### src/rtl/ps2_pkg.sv
// PS/2 receive path shared definitions.
//   ps2_state_t    - receive FSM states
//   PS2_DATA_BITS  - payload bits per frame
//   PS2_FRAME_BITS - total bits per frame (start, data, parity, stop)
//   odd_parity_ok  - true when the data byte plus parity bit hold an odd number of ones
package ps2_pkg;

  typedef enum logic [2:0] {
    IDLE   = 3'd0,
    DATA   = 3'd1,
    PARITY = 3'd2,
    STOP   = 3'd3,
    WRITE  = 3'd4
  } ps2_state_t;

  localparam int PS2_DATA_BITS  = 8;
  localparam int PS2_FRAME_BITS = 11;

  function automatic logic odd_parity_ok(input logic [PS2_DATA_BITS-1:0] data_byte,
                                         input logic                     p);
    return ^{data_byte, p};
  endfunction

endpackage

### src/rtl/ps2_line_filter.sv
// Input conditioning for the PS/2 pins.
//   clock, reset  - system clock, synchronous active-high reset
//   ps2_clk       - raw PS/2 clock pin (asynchronous)
//   ps2_data      - raw PS/2 data pin (asynchronous)
//   fall          - 1-cycle pulse on a falling edge of the filtered PS/2 clock
//   data_s        - synchronized PS/2 data, aligned with fall
// Both pins go through 2-flop synchronizers. The clock level only changes after
// FILTER_LEN consecutive synchronized samples disagree with the current level,
// so short glitches on the cable never produce a fall pulse.
module ps2_line_filter #(
  parameter int FILTER_LEN = 8
) (
  input  logic clock,
  input  logic reset,
  input  logic ps2_clk,
  input  logic ps2_data,
  output logic fall,
  output logic data_s
);

  localparam int CW = (FILTER_LEN > 1) ? $clog2(FILTER_LEN) : 1;
  localparam logic [CW-1:0] CNT_LOAD = CW'(FILTER_LEN - 1);

  logic [1:0]    clk_sync;
  logic [1:0]    dat_sync;
  logic          clk_filt;
  logic [CW-1:0] stab_cnt;

  always_ff @(posedge clock) begin
    if (reset) begin
      clk_sync <= 2'b11;
      dat_sync <= 2'b11;
      clk_filt <= 1'b1;
      stab_cnt <= CNT_LOAD;
      fall     <= 1'b0;
      data_s   <= 1'b1;
    end else begin
      clk_sync <= {clk_sync[0], ps2_clk};
      dat_sync <= {dat_sync[0], ps2_data};
      data_s   <= dat_sync[1];
      fall     <= 1'b0;
      // Down-counter reloads whenever the sample agrees with the filtered level;
      // terminal count on a disagreeing sample means FILTER_LEN in a row.
      if (clk_sync[1] == clk_filt) begin
        stab_cnt <= CNT_LOAD;
      end else if (stab_cnt == '0) begin
        clk_filt <= clk_sync[1];
        stab_cnt <= CNT_LOAD;
        fall     <= clk_filt;
      end else begin
        stab_cnt <= stab_cnt - 1'b1;
      end
    end
  end

endmodule

### src/rtl/ps2_rx_ram_writer.sv
// PS/2 frame receiver feeding the RAMps2 scancode ring buffer write port.
//   clock, reset  - system clock, synchronous active-high reset
//   ps2_clk/data  - raw PS/2 pins
//   wraddress     - RAM write address (holds last written address)
//   data          - RAM write data (holds last written byte)
//   wren          - 1-cycle write strobe per valid frame
//   frame_count   - bytes written since reset, wraps at 256
//   parity_err    - 1-cycle pulse, frame dropped for bad parity
//   frame_err     - 1-cycle pulse, frame dropped for stop bit 0 or timeout
//   busy          - high while a frame is in progress
//
// state  | meaning
// IDLE   | waiting for a start bit (fall with data low)
// DATA   | shifting in D0..D7, LSB first
// PARITY | waiting for the parity bit
// STOP   | waiting for the stop bit, then judge the frame
// WRITE  | wren high for this cycle, pointer advances at its end
module ps2_rx_ram_writer
  import ps2_pkg::*;
#(
  parameter int ADDR_W         = 4,
  parameter int FILTER_LEN     = 8,
  parameter int TIMEOUT_CYCLES = 50000
) (
  input  logic              clock,
  input  logic              reset,
  input  logic              ps2_clk,
  input  logic              ps2_data,
  output logic [ADDR_W-1:0] wraddress,
  output logic [7:0]        data,
  output logic              wren,
  output logic [7:0]        frame_count,
  output logic              parity_err,
  output logic              frame_err,
  output logic              busy
);

  localparam int TW = (TIMEOUT_CYCLES > 1) ? $clog2(TIMEOUT_CYCLES) : 1;
  localparam logic [TW-1:0] TO_LAST  = TW'(TIMEOUT_CYCLES - 1);
  localparam logic [2:0]    BIT_LAST = 3'(PS2_DATA_BITS - 1);

  logic                     fall;
  logic                     data_s;
  ps2_state_t               state;
  logic [PS2_DATA_BITS-1:0] shreg;
  logic                     par_bit;
  logic [2:0]               bit_cnt;
  logic [TW-1:0]            to_cnt;
  logic [ADDR_W-1:0]        ptr;

  ps2_line_filter #(
    .FILTER_LEN (FILTER_LEN)
  ) u_line_filter (
    .clock    (clock),
    .reset    (reset),
    .ps2_clk  (ps2_clk),
    .ps2_data (ps2_data),
    .fall     (fall),
    .data_s   (data_s)
  );

  always_ff @(posedge clock) begin
    if (reset) begin
      state       <= IDLE;
      shreg       <= '0;
      par_bit     <= 1'b0;
      bit_cnt     <= '0;
      to_cnt      <= '0;
      ptr         <= '0;
      wraddress   <= '0;
      data        <= '0;
      wren        <= 1'b0;
      frame_count <= '0;
      parity_err  <= 1'b0;
      frame_err   <= 1'b0;
      busy        <= 1'b0;
    end else begin
      wren       <= 1'b0;
      parity_err <= 1'b0;
      frame_err  <= 1'b0;
      case (state)
        IDLE: begin
          to_cnt <= '0;
          // A fall with data high is line noise, not a start bit.
          if (fall && !data_s) begin
            state   <= DATA;
            bit_cnt <= '0;
            busy    <= 1'b1;
          end
        end

        DATA, PARITY, STOP: begin
          if (fall) begin
            to_cnt <= '0;
            if (state == DATA) begin
              shreg   <= {data_s, shreg[PS2_DATA_BITS-1:1]};
              bit_cnt <= bit_cnt + 1'b1;
              if (bit_cnt == BIT_LAST) state <= PARITY;
            end else if (state == PARITY) begin
              par_bit <= data_s;
              state   <= STOP;
            end else begin
              state <= IDLE;
              busy  <= 1'b0;
              if (!odd_parity_ok(shreg, par_bit)) begin
                parity_err <= 1'b1;
              end else if (!data_s) begin
                frame_err <= 1'b1;
              end else begin
                state     <= WRITE;
                busy      <= 1'b1;
                wren      <= 1'b1;
                data      <= shreg;
                wraddress <= ptr;
              end
            end
          end else if (to_cnt == TO_LAST) begin
            // Device stalled mid-frame: drop the partial byte.
            frame_err <= 1'b1;
            state     <= IDLE;
            busy      <= 1'b0;
            to_cnt    <= '0;
          end else begin
            to_cnt <= to_cnt + 1'b1;
          end
        end

        WRITE: begin
          // No full flag: the ring silently overwrites the oldest entry.
          ptr         <= ptr + 1'b1;
          frame_count <= frame_count + 8'd1;
          state       <= IDLE;
          busy        <= 1'b0;
        end

        default: begin
          state <= IDLE;
          busy  <= 1'b0;
        end
      endcase
    end
  end

endmodule

### config.mk
export PLATFORM = asap7
export DESIGN_NAME = ps2_rx_ram_writer
export DESIGN_NICKNAME = d
export VERILOG_FILES = /design/src/rtl/ps2_pkg.sv /design/src/rtl/ps2_line_filter.sv /design/src/rtl/ps2_rx_ram_writer.sv
export SDC_FILE = /design/constraint.sdc
export NUM_CORES = 1
export LEC_CHECK = 0
export BUFFER_PORTS_ARGS = -buffer_cell BUFx2_ASAP7_75t_R
export CAP_MARGIN = 5
export CELL_PAD_IN_SITES_DETAIL_PLACEMENT = 1
export CELL_PAD_IN_SITES_GLOBAL_PLACEMENT = 1
export CORE_ASPECT_RATIO = 1.5
export CORE_MARGIN = 1.5
export CORE_UTILIZATION = 51
export CORNER = TC
export CTS_CLUSTER_SIZE = 28
export DETAILED_ROUTE_END_ITERATION = 10
export GPL_TIMING_DRIVEN = 0
export MAX_ROUTING_LAYER = M5
export PLACE_DENSITY = 0.91
export SYNTH_ARGS = -nofsm -noshare
export SYNTH_HDL_FRONTEND = slang
export SYNTH_SLANG_ARGS = --single-unit
export TNS_END_PERCENT = 30
### constraint.sdc
# times in ps, capacitances in fF
create_clock -name clock -period 851 [get_ports clock]
set_clock_uncertainty 15 [all_clocks]
set_input_delay 85.1 -clock clock [delete_from_list [all_inputs] [get_ports clock]]
set_output_delay 85.1 -clock clock [all_outputs]
set_load 5 [all_outputs]
==> flow_metrics.py, run 1 <==
metrics = {
    "run_status": {
        "status": "finished, final reports clean",
    },
    "drt": {
        "drtIter0Drc": 65,
        "firstDrtPassIters": 3,
        "vias": 2972,
        "antenna_left": 0,
        "drc": 0,
        "avgViaCountPerCell": 6.257,
        "drt_wl_total_um": 803,
        "wl_per_cell_um": 1.691,
    },
    "finish": {
        "final_common_cell": "DFFHQNx1",
        "final_util_pct": 59.03,
        "layout-drive-gt1-share_pct": 31.71,
        "diodes": 0,
        "finalNetCount": 391,
        "final_cell_mix": "69 x DFFHQNx1, 56 x INVx1, 43 x BUFx2",
        "syn_to_final_growth_pct": 13.43,
    },
    "timing": {
        "hold_viol_final": 0,
        "period_share_pct": 43.70,
        "rsz0062_at_grt": "false",
        "fin_ws_ps": 479.1,
        "worst-slew-pin-transition_ps": 74.25,
        "fin_crit_ps": 371.9,
        "slew-limit-headroom_pct": 76.80,
        "setup_viol": 0,
        "slew_violations": 0,
        "tns_ps": 0,
        "fmax_mhz": 2689,
        "whs_ps": 27.79,
    },
    "grt": {
        "grt_overflow_total": 0,
        "grt_first_pass_wirelength_um": 1362,
        "grt_max_degree": 11,
        "gr-usage-all-layers_pct": 8.914,
        "grt_pass1_vias": 3054,
    },
    "clocking": {
        "postCtsSetupRepairBufs": 0,
        "clk_pin_slew_worst_paths_ps": 21,
        "cts_root_buffer": "BUFx4",
        "postCtsHoldBufs": 0,
        "clk_latency_ps": 62,
        "cts_buffers": 9,
        "htreeDepth": 3,
        "cts-resized-gates": 0,
        "clockBufferDepth": 2,
        "clock_sinks": 69,
        "cts_tree": "built",
    },
    "hold_path": {
        "hp-class": "flip-flop to flip-flop",
    },
    "yosys": {
        "yosys_warnings": 1,
        "synth_area_um2": 44.94,
        "yosysSeqAreaShare_pct": 44.78,
        "synth_top_cell_area_share_pct": 44.78,
        "yosys.area.top_type": "DFFHQNx1",
        "ys_types": 22,
        "syn_nets": 353,
        "synthTopCellsByArea": "DFFHQNx1 45%, NAND2x1 7.2%, XNOR2x2 6.1%",
        "synth_seq_cells": 69,
        "syn_area_per_cell_um2": 0.1288,
        "syn-instance-count": 349,
    },
    "placement": {
        "hpwl_um": 614.4,
        "place.gp.congestion": 0.5756,
        "post-place-ws_ps": 481.2,
        "port_buffers": 27,
    },
    "die": {
        "core_um2": 86.34,
        "dieWidth_um": 10.66,
        "die_area_um2": 154.6,
        "rows": 42,
        "die_h_um": 14.50,
        "ios": 28,
        "start_util_pct": 52.04,
    },
    "power_and_ir_drop": {
        "ir_worst_vdd_v": 0.001192,
        "power_leakage_nw": 47.66,
        "power_density_mw_per_mm2": 4167,
    },
    "setup_path": {
        "cp.required_ps": 887,
        "crit_path_start_kind": "flip-flop",
        "worst_ep_arrival_time_ps": 408,
        "worstPathMaxFanout": 5,
        "endpoint_kind": "flip-flop",
        "critical_path_class": "flip-flop to flip-flop",
    },
    "run": {
        "maxCapViolations": 0,
    },
}
[path summary, 6_finish.rpt]
check	from	depth (start not counted)	to	slack [ps]
max	to_cnt[3]$_SDFFE_PP0P_	6	to_cnt[15]$_SDFFE_PP0P_	479
min	u_line_filter.dat_sync[1]$_SDFF_PP1_	1	u_line_filter.data_s$_SDFF_PP1_	28
max reg2reg	to_cnt[3]$_SDFFE_PP0P_	6	to_cnt[15]$_SDFFE_PP0P_	479
min reg2reg	u_line_filter.dat_sync[1]$_SDFF_PP1_	1	u_line_filter.data_s$_SDFF_PP1_	28
[area by class of cell]
type                    instances  area [um^2]
plain buffers                  14        1.021
clock buffers                  15        1.618
fillers                       624        35.37
inverters                      56        2.449
multi-input cells             210        21.35
flip-flops and latches         69        20.12
well taps                      84        2.449
repair buffers                 27        1.968
[metal layers]
layer / GRT usage [%] / wire (um) / up-vias
M3: 15.59 / 455 / 96
M6: - / 0 / 0
M5: 2.396 / 24 / 0
M4: 2.331 / 33 / 30
M7: - / 0 / -
M1: - / - / 1233
M2: 12.61 / 289 / 1613
[state kept, by name (all words and copies together), names as in the netlist]
signal	count
to_cnt	16
data	8
frame_count	8
shreg	8
ptr	4
wraddress	4
bit_cnt	3
state	3
u_line_filter.stab_cnt	3
u_line_filter.clk_sync	2
u_line_filter.dat_sync	2
busy	1
frame_err	1
par_bit	1
parity_err	1
u_line_filter.clk_filt	1
u_line_filter.data_s	1
u_line_filter.fall	1
wren	1
[worst max-delay path, cell delays in order (launching register included)]
cell and delay (ps):
DFFHQNx1 65, OR5x1 67, OR4x1 57, OR4x1 56, OR4x1 45, XOR2x2 35
AND2x2 19
[cell usage after synthesis]
| cell | count |
|---|---|
| AOI21x1 | 6 |
| XNOR2x2 | 17 |
| AO21x1 | 11 |
| OA21x2 | 4 |
| OA211x2 | 23 |
| NOR2x1 | 5 |
| AND2x2 | 11 |
| NAND3x1 | 1 |
| AND4x1 | 3 |
| AND5x1 | 2 |
| OR2x2 | 12 |
| OR4x1 | 14 |
| BUFx2 | 14 |
| OR5x1 | 3 |
| INVx1 | 56 |
| AND3x1 | 23 |
| OR3x1 | 29 |
| XOR2x2 | 1 |
| NAND2x1 | 37 |
| DFFHQNx1 | 69 |
| OAI21x1 | 7 |
| AOI211x1 | 1 |
[logic make-up (layout without fill, tap and decap cells)]
kind of cell	count (synthesis)	after routing	synth area share, %
AO/OA/AOI/OAI	52	52	12.78
AND/OR/NAND/NOR	140	140	28.29
XOR/XNOR	18	18	6.424
flip-flops	69	69	44.78
buffers and inverters	70	112	7.722
[per-stage QoR]
stage	power, mW	instance area (um^2)	std cells
after floorplan	0.1460	44.94	349
after global placement	0.1515	49.35	460
after detailed placement	0.1522	49.35	460
after CTS	0.2136	50.97	475
after global routing	0.2188	50.97	475
final	0.2124	50.97	475
[power by group]
part	leakage [nW]	total (mW)	internal (mW)	switching, mW
sequential	15.1	0.104	0.101	0.00286
clock	1.93	0.0642	0.0325	0.0316
combinational	30.6	0.0445	0.0182	0.0262
total	47.7	0.212	0.152	0.0607
(Power assumes the default switching activity.)
==> inputs of run 2 (changes only) <==
--- a/config.mk
+++ b/config.mk
@@ -11,13 +11,13 @@
 export CELL_PAD_IN_SITES_GLOBAL_PLACEMENT = 1
 export CORE_ASPECT_RATIO = 1.5
 export CORE_MARGIN = 1.5
-export CORE_UTILIZATION = 51
+export CORE_UTILIZATION = 43
 export CORNER = TC
 export CTS_CLUSTER_SIZE = 28
 export DETAILED_ROUTE_END_ITERATION = 10
 export GPL_TIMING_DRIVEN = 0
 export MAX_ROUTING_LAYER = M5
-export PLACE_DENSITY = 0.91
+export PLACE_DENSITY = 0.82
 export SYNTH_ARGS = -nofsm -noshare
 export SYNTH_HDL_FRONTEND = slang
 export SYNTH_SLANG_ARGS = --single-unit
==> constraint.sdc (replaced) <==
# times in ps, capacitances in fF
create_clock -name clock -period 330 [get_ports clock]
set_clock_uncertainty 15 [all_clocks]
set_input_delay 33 -clock clock [delete_from_list [all_inputs] [get_ports clock]]
set_output_delay 33 -clock clock [all_outputs]
set_load 5 [all_outputs]
==> flow_metrics.py, run 2 (synthesis gave the netlist of run 1 again) <==
metrics = {
    "run_status": {
        "status": "finished, final reports clean",
    },
    "clocking": {
        "clk_latency_ps": 64,
        "cts_tree": "built",
        "clock_sinks": 69,
        "clk_pin_slew_worst_paths_ps": 22,
        "cts_root_buffer": "BUFx4",
        "clockBufferDepth": 2,
        "htreeDepth": 3,
        "cts_buffers": 9,
    },
    "timing": {
        "setup_viol": 0,
        "whs_ps": 4.227,
        "slew_violations": 0,
        "hold_viol_final": 0,
        "period_share_pct": 99.83,
        "worst-slew-pin-transition_ps": 60.04,
        "slew-limit-headroom_pct": 81.24,
        "fin_crit_ps": 329.4,
        "rsz0062_at_grt": "true",
        "fmax_mhz": 3036,
    },
    "finish": {
        "regMostFlops": "to_cnt",
        "layout-drive-gt1-share_pct": 35.44,
        "final_cell_mix": "69 x DFFHQNx1, 55 x INVx1, 44 x BUFx2",
        "syn_to_final_growth_pct": 19.34,
        "final_common_cell": "DFFHQNx1",
        "final_util_pct": 53.07,
        "finalNetCount": 411,
        "diodes": 0,
        "largest_reg_flops": 16,
    },
    "grt": {
        "grt_util_m4_pct": 2.054,
        "grt_pass1_vias": 3175,
        "gr-usage-all-layers_pct": 8.188,
        "grt_first_pass_wirelength_um": 1421,
        "grtUsagem3_pct": 14.69,
        "grt_max_degree": 12,
        "top_usage_layer": "M3",
        "use_m2_pct": 11.17,
        "grt_overflow_total": 0,
    },
    "die": {
        "start_util_pct": 44.47,
        "core_um2": 101.0,
        "ios": 28,
        "die_area_um2": 176.1,
        "rows": 45,
        "dieWidth_um": 11.35,
        "die_h_um": 15.52,
    },
    "drt": {
        "antenna_left": 0,
        "drt_wl_total_um": 855,
        "vias": 3016,
        "firstDrtPassIters": 3,
        "drc": 0,
        "avgViaCountPerCell": 6.008,
        "drtIter0Drc": 84,
        "wl_per_cell_um": 1.703,
    },
    "setup_path": {
        "worst_ep_arrival_time_ps": 373,
        "worstPathMaxFanout": 5,
        "critical_path_class": "flip-flop to flip-flop",
        "cp.required_ps": 373,
        "crit_path_start_kind": "flip-flop",
        "endpoint_kind": "flip-flop",
    },
    "placement": {
        "place.gp.congestion": 0.5526,
        "port_buffers": 27,
        "hpwl_um": 604.1,
    },
    "run": {
        "maxCapViolations": 0,
    },
    "power_and_ir_drop": {
        "p_seq_share_pct": 43.1,
        "switchingPower_mw": 0.1657,
        "power_leakage_nw": 52.50,
        "p_clk_share_pct": 35.3,
        "power.total_mw": 0.6168,
        "p_int_mw": 0.4510,
        "comb_power_share_pct": 21.6,
        "ir_worst_vdd_v": 0.002586,
        "power_density_mw_per_mm2": 11500,
        "switching_share_pct": 26.87,
    },
    "hold_path": {
        "hp-class": "input pin to flip-flop",
    },
}
run 2: critical path: stages (launching register included):
cell and delay [ps]:
DFFHQNx1 63, OR5x1 59, OR5x1 48, OA21x2 31, OR4x1 37, OR4x1 36
OA211x2 35
run 2: final cells by class:
class                           count  area, um^2
Fill cell                         736       47.41
Timing Repair Buffer               47       3.645
Sequential cell                    69       20.12
Clock buffer                       16       2.274
Tap cell                           90       2.624
Buffer                             14       1.152
Multi-Input combinational cell    210       21.35
Inverter                           56       2.464
run 2: worst paths after layout:
check                                  startpoint                                    to  slack [ps]  cells after the start
max reg2reg                to_cnt[3]$_SDFFE_PP0P_                     busy$_SDFFE_PP0P_         0.6                      6
max                        to_cnt[3]$_SDFFE_PP0P_                     busy$_SDFFE_PP0P_         0.6                      6
min reg2reg  u_line_filter.dat_sync[0]$_SDFF_PP1_  u_line_filter.dat_sync[1]$_SDFF_PP1_          27                      1
min                                         reset                  frame_err$_SDFF_PP0_           4                      4
run 2: what timing repair did:
item                                   in CTS  in global routing
resized for setup                           3                  3
endpoints found under the hold margin       5                  0
hold buffers                                5                  0
setup buffers                              12                  3
setup endpoints to repair                  18                 20
pin swaps                                   5                  8
run 2: power groups by stage:
stage          registers, mW  logic, mW  clock network, mW
6_report               0.266      0.133              0.218
5_1_grt                0.266      0.141              0.228
4_1_cts                0.266      0.134              0.220
3_5_place_dp           0.278      0.114                  0
3_3_place_gp           0.278      0.113                  0
2_1_floorplan          0.277     0.0995                  0
run 2: through the flow:
stage	area, um^2	instances	setup WS [ps]	TNS [ps]
finish	53.63	502	0.5756	0
floorplan	44.94	349	-13.70	-17.39
global route	53.63	502	-9.186	-12.04
global placement	49.53	466	-31.65	-143.1
CTS	53.26	499	-9.067	-18.04
detailed placement	49.53	466	-33.48	-165.5
run 2: routing by layer:
metal  wire length, um  up-vias  share of wire, %
M5                  27        0               3.2
M7                   0        -                 0
M3                 485       79                57
M2                 306     1639                36
M1                   -     1274                 -
M6                   0        0                 0
M4                  35       24               4.1
==> inputs of run 3 (changes only) <==
--- a/config.mk
+++ b/config.mk
@@ -10,7 +10,7 @@
 export CELL_PAD_IN_SITES_DETAIL_PLACEMENT = 1
 export CELL_PAD_IN_SITES_GLOBAL_PLACEMENT = 1
 export CORE_ASPECT_RATIO = 1.5
-export CORE_MARGIN = 1.5
+export CORE_MARGIN = 0.5
 export CORE_UTILIZATION = 43
 export CORNER = TC
 export CTS_CLUSTER_SIZE = 28
==> flow_metrics.py, run 3 (synthesis gave the netlist of run 1 again) <==
metrics = {
    "finish": {
        "nFillCells": 725,
        "instances_no_fill": 508,
        "layout-drive-gt1-share_pct": 36.06,
        "final_common_cell": "DFFHQNx1",
        "largest_reg_flops": 16,
        "final_util_pct": 52.54,
        "regMostFlops": "to_cnt",
        "final_cell_mix": "69 x DFFHQNx1, 55 x INVx1, 45 x BUFx2",
        "finalNetCount": 415,
        "syn_to_final_growth_pct": 19.99,
        "diodes": 0,
        "fin_area_um2": 53.92,
    },
    "timing": {
        "worst-slew-pin-transition_ps": 59.77,
        "slew_violations": 0,
        "tns_ps": 0,
        "fin_ws_ps": 3.882,
        "slew-limit-headroom_pct": 81.32,
        "fmax_mhz": 3066,
        "setup_viol": 0,
        "whs_ps": 4.514,
        "fin_crit_ps": 326.1,
        "hold_viol_final": 0,
        "period_share_pct": 98.82,
    },
    "placement": {
        "hpwl_um": 587.7,
        "post-place-ws_ps": -33.38,
        "placed_area_um2": 49.59,
        "port_buffers": 27,
        "dp_cells": 468,
        "place.gp.congestion": 0.5602,
    },
    "clocking": {
        "htreeDepth": 3,
        "clk_pin_slew_worst_paths_ps": 24,
        "cts_buffers": 9,
        "clk_latency_ps": 63,
        "clockBufferDepth": 2,
        "cts_tree": "built",
        "clock_sinks": 69,
        "cts_root_buffer": "BUFx4",
    },
    "setup_path": {
        "endpoint_kind": "flip-flop",
        "worst_ep_arrival_time_ps": 372,
        "crit_family": "simple AND/OR/NAND/NOR gates",
        "slowest_stage": "DFFHQNx1",
        "cp.required_ps": 376,
        "cpPeakStageDelay_ps": 61,
        "critPathBufInv": 0,
        "worstPathMaxFanout": 4,
        "crit_path_start_kind": "flip-flop",
        "cp_cell_sequence": "OR5x1 > OR5x1 > OA21x2 > OR4x1 > OR4x1 > OA211x2",
        "critical_path_class": "flip-flop to flip-flop",
    },
    "hold_path": {
        "hp-class": "input pin to flip-flop",
    },
    "grt": {
        "grt_max_degree": 12,
        "gr-usage-all-layers_pct": 10.94,
        "grt_overflow_total": 0,
        "grt_first_pass_wirelength_um": 1339,
        "grt_pass1_vias": 3113,
    },
    "drt": {
        "avgViaCountPerCell": 6.012,
        "antenna_left": 0,
        "vias": 3054,
        "wl_m4_um": 31,
        "wl_per_cell_um": 1.598,
        "firstDrtPassIters": 4,
        "drt_wl_total_um": 812,
        "drtIter0Drc": 15,
        "wl_m3_um": 464,
        "drc": 0,
        "wl_m2_um": 291,
    },
    "power_and_ir_drop": {
        "power_leakage_nw": 53.14,
        "power_density_mw_per_mm2": 11260,
        "power.total_mw": 0.6069,
        "ir_worst_vdd_v": 0.003558,
    },
    "run_status": {
        "status": "finished, final reports clean",
    },
    "die": {
        "die_h_um": 13.52,
        "start_util_pct": 43.79,
        "core_um2": 102.6,
        "rows": 46,
        "ios": 28,
        "dieWidth_um": 9.346,
        "die_area_um2": 126.3,
    },
    "run": {
        "maxCapViolations": 0,
    },
}
-- run 3: changes by cell type in the layout (fill, tap and decap cells not counted), sizes merged --
cell,change
INV,+1
BUF,+3
-- run 3: repair_timing --
item / 4_1_cts / 5_1_grt
hold buffers: 5 / 0
setup endpoints to repair: 16 / 15
setup buffers: 13 / 6
endpoints found under the hold margin: 6 / 0
resized for setup: 1 / 5
pin swaps: 5 / 7
-- run 3: report_power, final --
part / switching, mW / internal (mW)
registers: 0.00582 / 0.260
logic: 0.0740 / 0.0634
clock network: 0.0870 / 0.117
-- run 3: final timing paths --
check	from	end	slack, ps	depth (start not counted)
setup reg to reg	to_cnt[3]$_SDFFE_PP0P_	busy$_SDFFE_PP0P_	4	6
setup / recovery	to_cnt[3]$_SDFFE_PP0P_	busy$_SDFFE_PP0P_	4	6
hold reg to reg	u_line_filter.dat_sync[1]$_SDFF_PP1_	u_line_filter.data_s$_SDFF_PP1_	29	1
hold / removal	reset	frame_err$_SDFF_PP0_	5	4
-- run 3: per-layer routing --
layer / part of all wire [%] / global-route usage, %
M2: 36 / 14.82
M3: 57 / 19.76
M6: 0 / -
M4: 3.8 / 2.402
M7: 0 / -
M5: 3.1 / 3.406
-- run 3: layout make-up --
type,instances,area (um^2),area share [%]
buffer,14,1.152,2.136
sequential,69,20.12,37.32
clock inverter,1,0.07290,0.1352
timing repair buffer,51,4.053,7.518
tap,92,2.683,4.976
inverter,56,2.464,4.570
clock buffer,15,2.027,3.759
multi-input combinational,210,21.35,39.59
-- run 3: worst register-to-register path, delay by kind of cell (launching register included) --
family	cells	stage delay [ps]
AO/OA/AOI/OAI	2	68
AND/OR/NAND/NOR	4	180
flip-flops	1	61
